## src/rtl/regfile_scoreboard.sv

```systemverilog
// Multi-ported register file with r0 tied to zero, write-to-read bypass,
// per-register busy (scoreboard) bits and a sequential bulk-clear engine.
module regfile_scoreboard #(
  parameter int DATA_WIDTH = 32,
  parameter int ADDR_WIDTH = 5
) (
  input  logic                  clock,
  input  logic                  rst,
  input  logic [ADDR_WIDTH-1:0] raddr_a,
  input  logic [ADDR_WIDTH-1:0] raddr_b,
  output logic [DATA_WIDTH-1:0] rdata_a,
  output logic [DATA_WIDTH-1:0] rdata_b,
  output logic                  rbusy_a,
  output logic                  rbusy_b,
  input  logic                  we,
  input  logic [ADDR_WIDTH-1:0] waddr,
  input  logic [DATA_WIDTH-1:0] wdata,
  output logic                  wr_ready,
  input  logic                  rsv_en,
  input  logic [ADDR_WIDTH-1:0] rsv_addr,
  input  logic                  clr_req,
  output logic                  clr_busy,
  output logic                  clr_done
);

  localparam int DEPTH = 2 ** ADDR_WIDTH;

  typedef enum logic {IDLE, CLEAR} state_t;

  logic [DATA_WIDTH-1:0] regs [DEPTH];
  logic [DEPTH-1:0]      busy;
  state_t                state, state_next;
  logic [ADDR_WIDTH-1:0] cnt, cnt_next;
  logic                  done_next;
  logic                  wr_acc, rsv_acc;

  assign wr_ready = (state == IDLE);
  assign clr_busy = (state == CLEAR);
  assign wr_acc   = we     & wr_ready & ~rst & (waddr    != '0);
  assign rsv_acc  = rsv_en & wr_ready & ~rst & (rsv_addr != '0);

  always_comb begin
    state_next = state;
    cnt_next   = cnt;
    done_next  = 1'b0;
    case (state)
      IDLE: begin
        if (clr_req) begin
          state_next = CLEAR;
          cnt_next   = ADDR_WIDTH'(1);
        end
      end
      CLEAR: begin
        if (cnt == '1) begin
          state_next = IDLE;
          done_next  = 1'b1;
        end else begin
          cnt_next = cnt + ADDR_WIDTH'(1);
        end
      end
      default: state_next = IDLE;
    endcase
  end

  // Reserve is applied after the write so it wins on a same-address collision.
  always_ff @(posedge clock) begin
    if (rst) begin
      for (int unsigned i = 0; i < DEPTH; i++) regs[i] <= '0;
      busy     <= '0;
      state    <= IDLE;
      cnt      <= '0;
      clr_done <= 1'b0;
    end else begin
      state    <= state_next;
      cnt      <= cnt_next;
      clr_done <= done_next;
      if (state == CLEAR) begin
        regs[cnt] <= '0;
        busy[cnt] <= 1'b0;
      end
      if (wr_acc) begin
        regs[waddr] <= wdata;
        busy[waddr] <= 1'b0;
      end
      if (rsv_acc) busy[rsv_addr] <= 1'b1;
    end
  end

  always_comb begin
    rdata_a = '0;
    rbusy_a = 1'b0;
    if (raddr_a != '0) begin
      if (wr_acc && (waddr == raddr_a)) begin
        rdata_a = wdata;
      end else begin
        rdata_a = regs[raddr_a];
        rbusy_a = busy[raddr_a];
      end
    end
  end

  always_comb begin
    rdata_b = '0;
    rbusy_b = 1'b0;
    if (raddr_b != '0) begin
      if (wr_acc && (waddr == raddr_b)) begin
        rdata_b = wdata;
      end else begin
        rdata_b = regs[raddr_b];
        rbusy_b = busy[raddr_b];
      end
    end
  end

endmodule
```

## config.mk

```make
export PLATFORM = asap7
export DESIGN_NAME = regfile_scoreboard
export DESIGN_NICKNAME = d
export VERILOG_FILES = /design/src/rtl/regfile_scoreboard.sv
export SDC_FILE = /design/constraint.sdc
export NUM_CORES = 2
export LEC_CHECK = 0
export BUFFER_PORTS_ARGS = -buffer_cell BUFx4_ASAP7_75t_R
export CORE_MARGIN = 2.5
export CORE_UTILIZATION = 40
export CORNER = TC
export CTS_CLUSTER_DIAMETER = 40
export DETAILED_ROUTE_END_ITERATION = 10
export MAX_ROUTING_LAYER = M5
export PLACE_DENSITY_LB_ADDON = 0.05
export SYNTH_ARGS = -nofsm -noshare
export SYNTH_HDL_FRONTEND = slang
export SYNTH_SLANG_ARGS = --single-unit
```

## constraint.sdc

```tcl
# times in ps, capacitances in fF
create_clock -name clock -period 720 [get_ports clock]
set_input_delay 216 -clock clock [delete_from_list [all_inputs] [get_ports clock]]
set_output_delay 216 -clock clock [all_outputs]
set_load 0.5 [all_outputs]
```

==> impl_metrics.json <==
{
  "status": "complete, but fails checks",
  "violations": "setup timing",
  "fin_crit_sh_pct": 109,
  "dr_wl_m3_um": 18200,
  "fin_area_um2": 1060,
  "drive_gt1_share_pct": 32.2,
  "ys_seq_area_share_pct": 32.6,
  "powerDensity_nw_per_um2": 4070,
  "grt-ovfl-total": 0,
  "synthesis.area_um2": 952,
  "globalplace.congestion": 0.657,
  "core-area_um2": 2350,
  "dp_hpwl_um": 23800,
  "min_period_ps": 783,
  "worst_clock_skew_ps": 13.5,
  "layout_commonest_cell": "OA211x2",
  "dr_total_vias": 82700,
  "worstSetupPathType": "input pin to primary output",
  "ys_types": 34,
  "area_delta_synth_final_pct": 11.7,
  "clkPwrFrac_pct": 42.1,
  "fillers": 11800,
  "drt_iter0_markers": 2506,
  "ir_worst_vdd_uv": 3960,
  "grt_use_total_pct": 19.0,
  "dpl-instance-area_um2": 977,
  "die_x_um": 53.8,
  "worstHoldPathType": "flip-flop to flip-flop",
  "antennaDiodeCount": 0,
  "synth_top_area_cell": "DFFHQNx1",
  "wl_m2_um": 14000,
  "synth_area_leaders": "DFFHQNx1 33%, OA211x2 13%, OAI21x1 12%",
  "report.final.slew_viol_count": 0,
  "route.antenna.remaining_nets": 0,
  "tightest_slew_ps": 310,
  "power_mw": 4.33,
  "cts_root_buf": "BUFx16f",
  "dr.pass1.iters": 6,
  "avgSynthCellArea_um2": 0.121,
  "hold_viol_final": 0,
  "grt_pass1_wl_um": 49700,
  "timing.rr.start": "clr_busy",
  "clkTransAtPathRegs_ps": 14,
  "postCtsHoldBufs": 0,
  "setup_violations": 66,
  "internal_power_mw": 3.24,
  "clkSinkCount": 1063,
  "synth_seq_cells": 1063,
  "die_y_um": 53.8,
  "seq_area_um2": 310,
  "rsz0062_at_grt": "true",
  "fmax_mhz": 1280,
  "final_cell_mix": "1,070 x OA211x2, 1,063 x DFFHQNx1, 1,016 x OR3x1",
  "critPathMaxFanout": 8,
  "cp.arrival_ps": 567,
  "cts_inserted_buffers": 67,
  "grt_max_degree": 121,
  "clock_latency_ps": 104,
  "yosysWarnings": 1,
  "multi_input_area_um2": 547,
  "initial_core_util_pct": 40.4,
  "wl_um": 37800,
  "synth_cells": 7858,
  "routedWlPerCell_um": 4.47,
  "maxCapViolCount": 0,
  "relSlewSlack_pct": 3.03,
  "io_pins": 126,
  "fin_ws_ps": -62.7,
  "netSwitchingPower_mw": 1.09,
  "nNetsFinal": 8014,
  "critical_path_required_ps": 504,
  "switching_share_pct": 25.2,
  "port_buffers": 125,
  "fp-row-count": 179,
  "cts_tree": "done",
  "die-area_um2": 2890,
  "final_util_pct": 45.2,
  "grt_pass1_vias": 66200,
  "seq_power_share_pct": 41.1,
  "avgViaCountPerCell": 9.78,
  "power_frac_comb_pct": 16.8,
  "cp-start-kind": "input pin",
  "drc_errors": 0,
  "cts_buffer_depth": 3,
  "wl_m4_um": 4550,
  "p_leak_nw": 1100,
  "h-tree-depth": 3,
  "min_from": "regs[0][6]",
  "synth_top_cell_area_share_pct": 32.6,
  "cp-end-kind": "primary output",
  "synth_fp_nets": 7915,
  "startpoint": "raddr_b[0]"
}
==> power groups by stage <==
stage	sequential (mW)	combinational, mW	clock, mW
6_report	1.78	0.727	1.82
3_5_place_dp	1.84	0.615	0
5_1_grt	1.78	0.744	1.88
4_1_cts	1.78	0.696	1.82
2_1_floorplan	1.84	0.445	0
3_3_place_gp	1.84	0.615	0
==> Yosys cell counts, drive strengths merged <==
master,n
AOI22,1
OA211,1070
AND4,13
AOI221,24
NAND2,833
AND3,58
AOI21,13
AND5,2
OR4,8
DFFHQN,1063
AO32,4
OA33,60
BUF,868
OR5,11
OR2,7
NOR3,2
AND2,107
AO221,50
AOI211,1
OA21,265
INV,552
OAI21,962
XNOR2,11
NOR2,294
OR3,1016
AO21,563
==> cell families (layout without fill, tap and decap cells) <==
kind of cell,count (synthesis),after routing,synth area share (%)
buffers and inverters,1420,1570,10.1
AO/OA/AOI/OAI,3013,3013,35.3
AND/OR/NAND/NOR,2351,2351,21.8
XOR/XNOR,11,11,0.185
flip-flops,1063,1063,32.6
==> per-layer routing <==
metal	up-vias	GRT usage (%)	part of all wire (%)
M1	28000	-	-
M2	47900	33.7	37
M3	6266	29.9	48
M4	593	4.67	12
M5	0	2.53	2.8
M6	0	-	0
M7	-	-	0
==> registers in the layout, indices dropped and copies added, names as in the netlist <==
signal / flops
regs: 1024
busy: 32
cnt: 5
clr_busy: 1
clr_done: 1
==> through the flow <==
stage,hold slack [ps],setup slack (ps),std cells,setup TNS [ps]
global route,55.8,-56.7,8456,-2879
floorplan,52.5,12.1,7858,0
finish,54.6,-62.7,8456,-2843
CTS,54.9,-51.1,8410,-2255
detailed placement,54.3,-70.3,8160,-3444
global placement,54.6,-71.9,8160,-3505
==> worst paths after layout <==
kind	endpoint	slack [ps]	depth (start not counted)
worst max-delay path	rdata_b[17]	-63	10
worst min-delay path	regs[0][6]	55	1
worst max register to register	regs[14][8]	270	8
worst min register to register	regs[0][6]	55	1
==> cell type report <==
class | count | area share [%]
Clock buffer | 108 | 3.42
Clock inverter | 12 | 0.0919
Inverter | 552 | 2.32
Multi-Input combinational cell | 5375 | 51.4
Sequential cell | 1063 | 29.1
Tap cell | 448 | 1.23
Timing Repair Buffer | 897 | 12.3
Timing Repair inverter | 1 | 0.0137
==> worst max-delay path: stages <==
cell     delay [ps]
BUFx12f          14
INVx11           22
BUFx12f          27
BUFx12f          25
OA211x2          36
OR3x1            35
OA211x2          39
OA33x2           49
OA211x2          44
BUFx6f           19
==> repair_timing <==
item	4_1_cts	5_1_grt
pin swaps	134	117
resized for setup	483	144
setup buffers	65	30
endpoints found under the setup margin	66	66
gates cloned	65	26
Power figures use the tool's default switching activity.
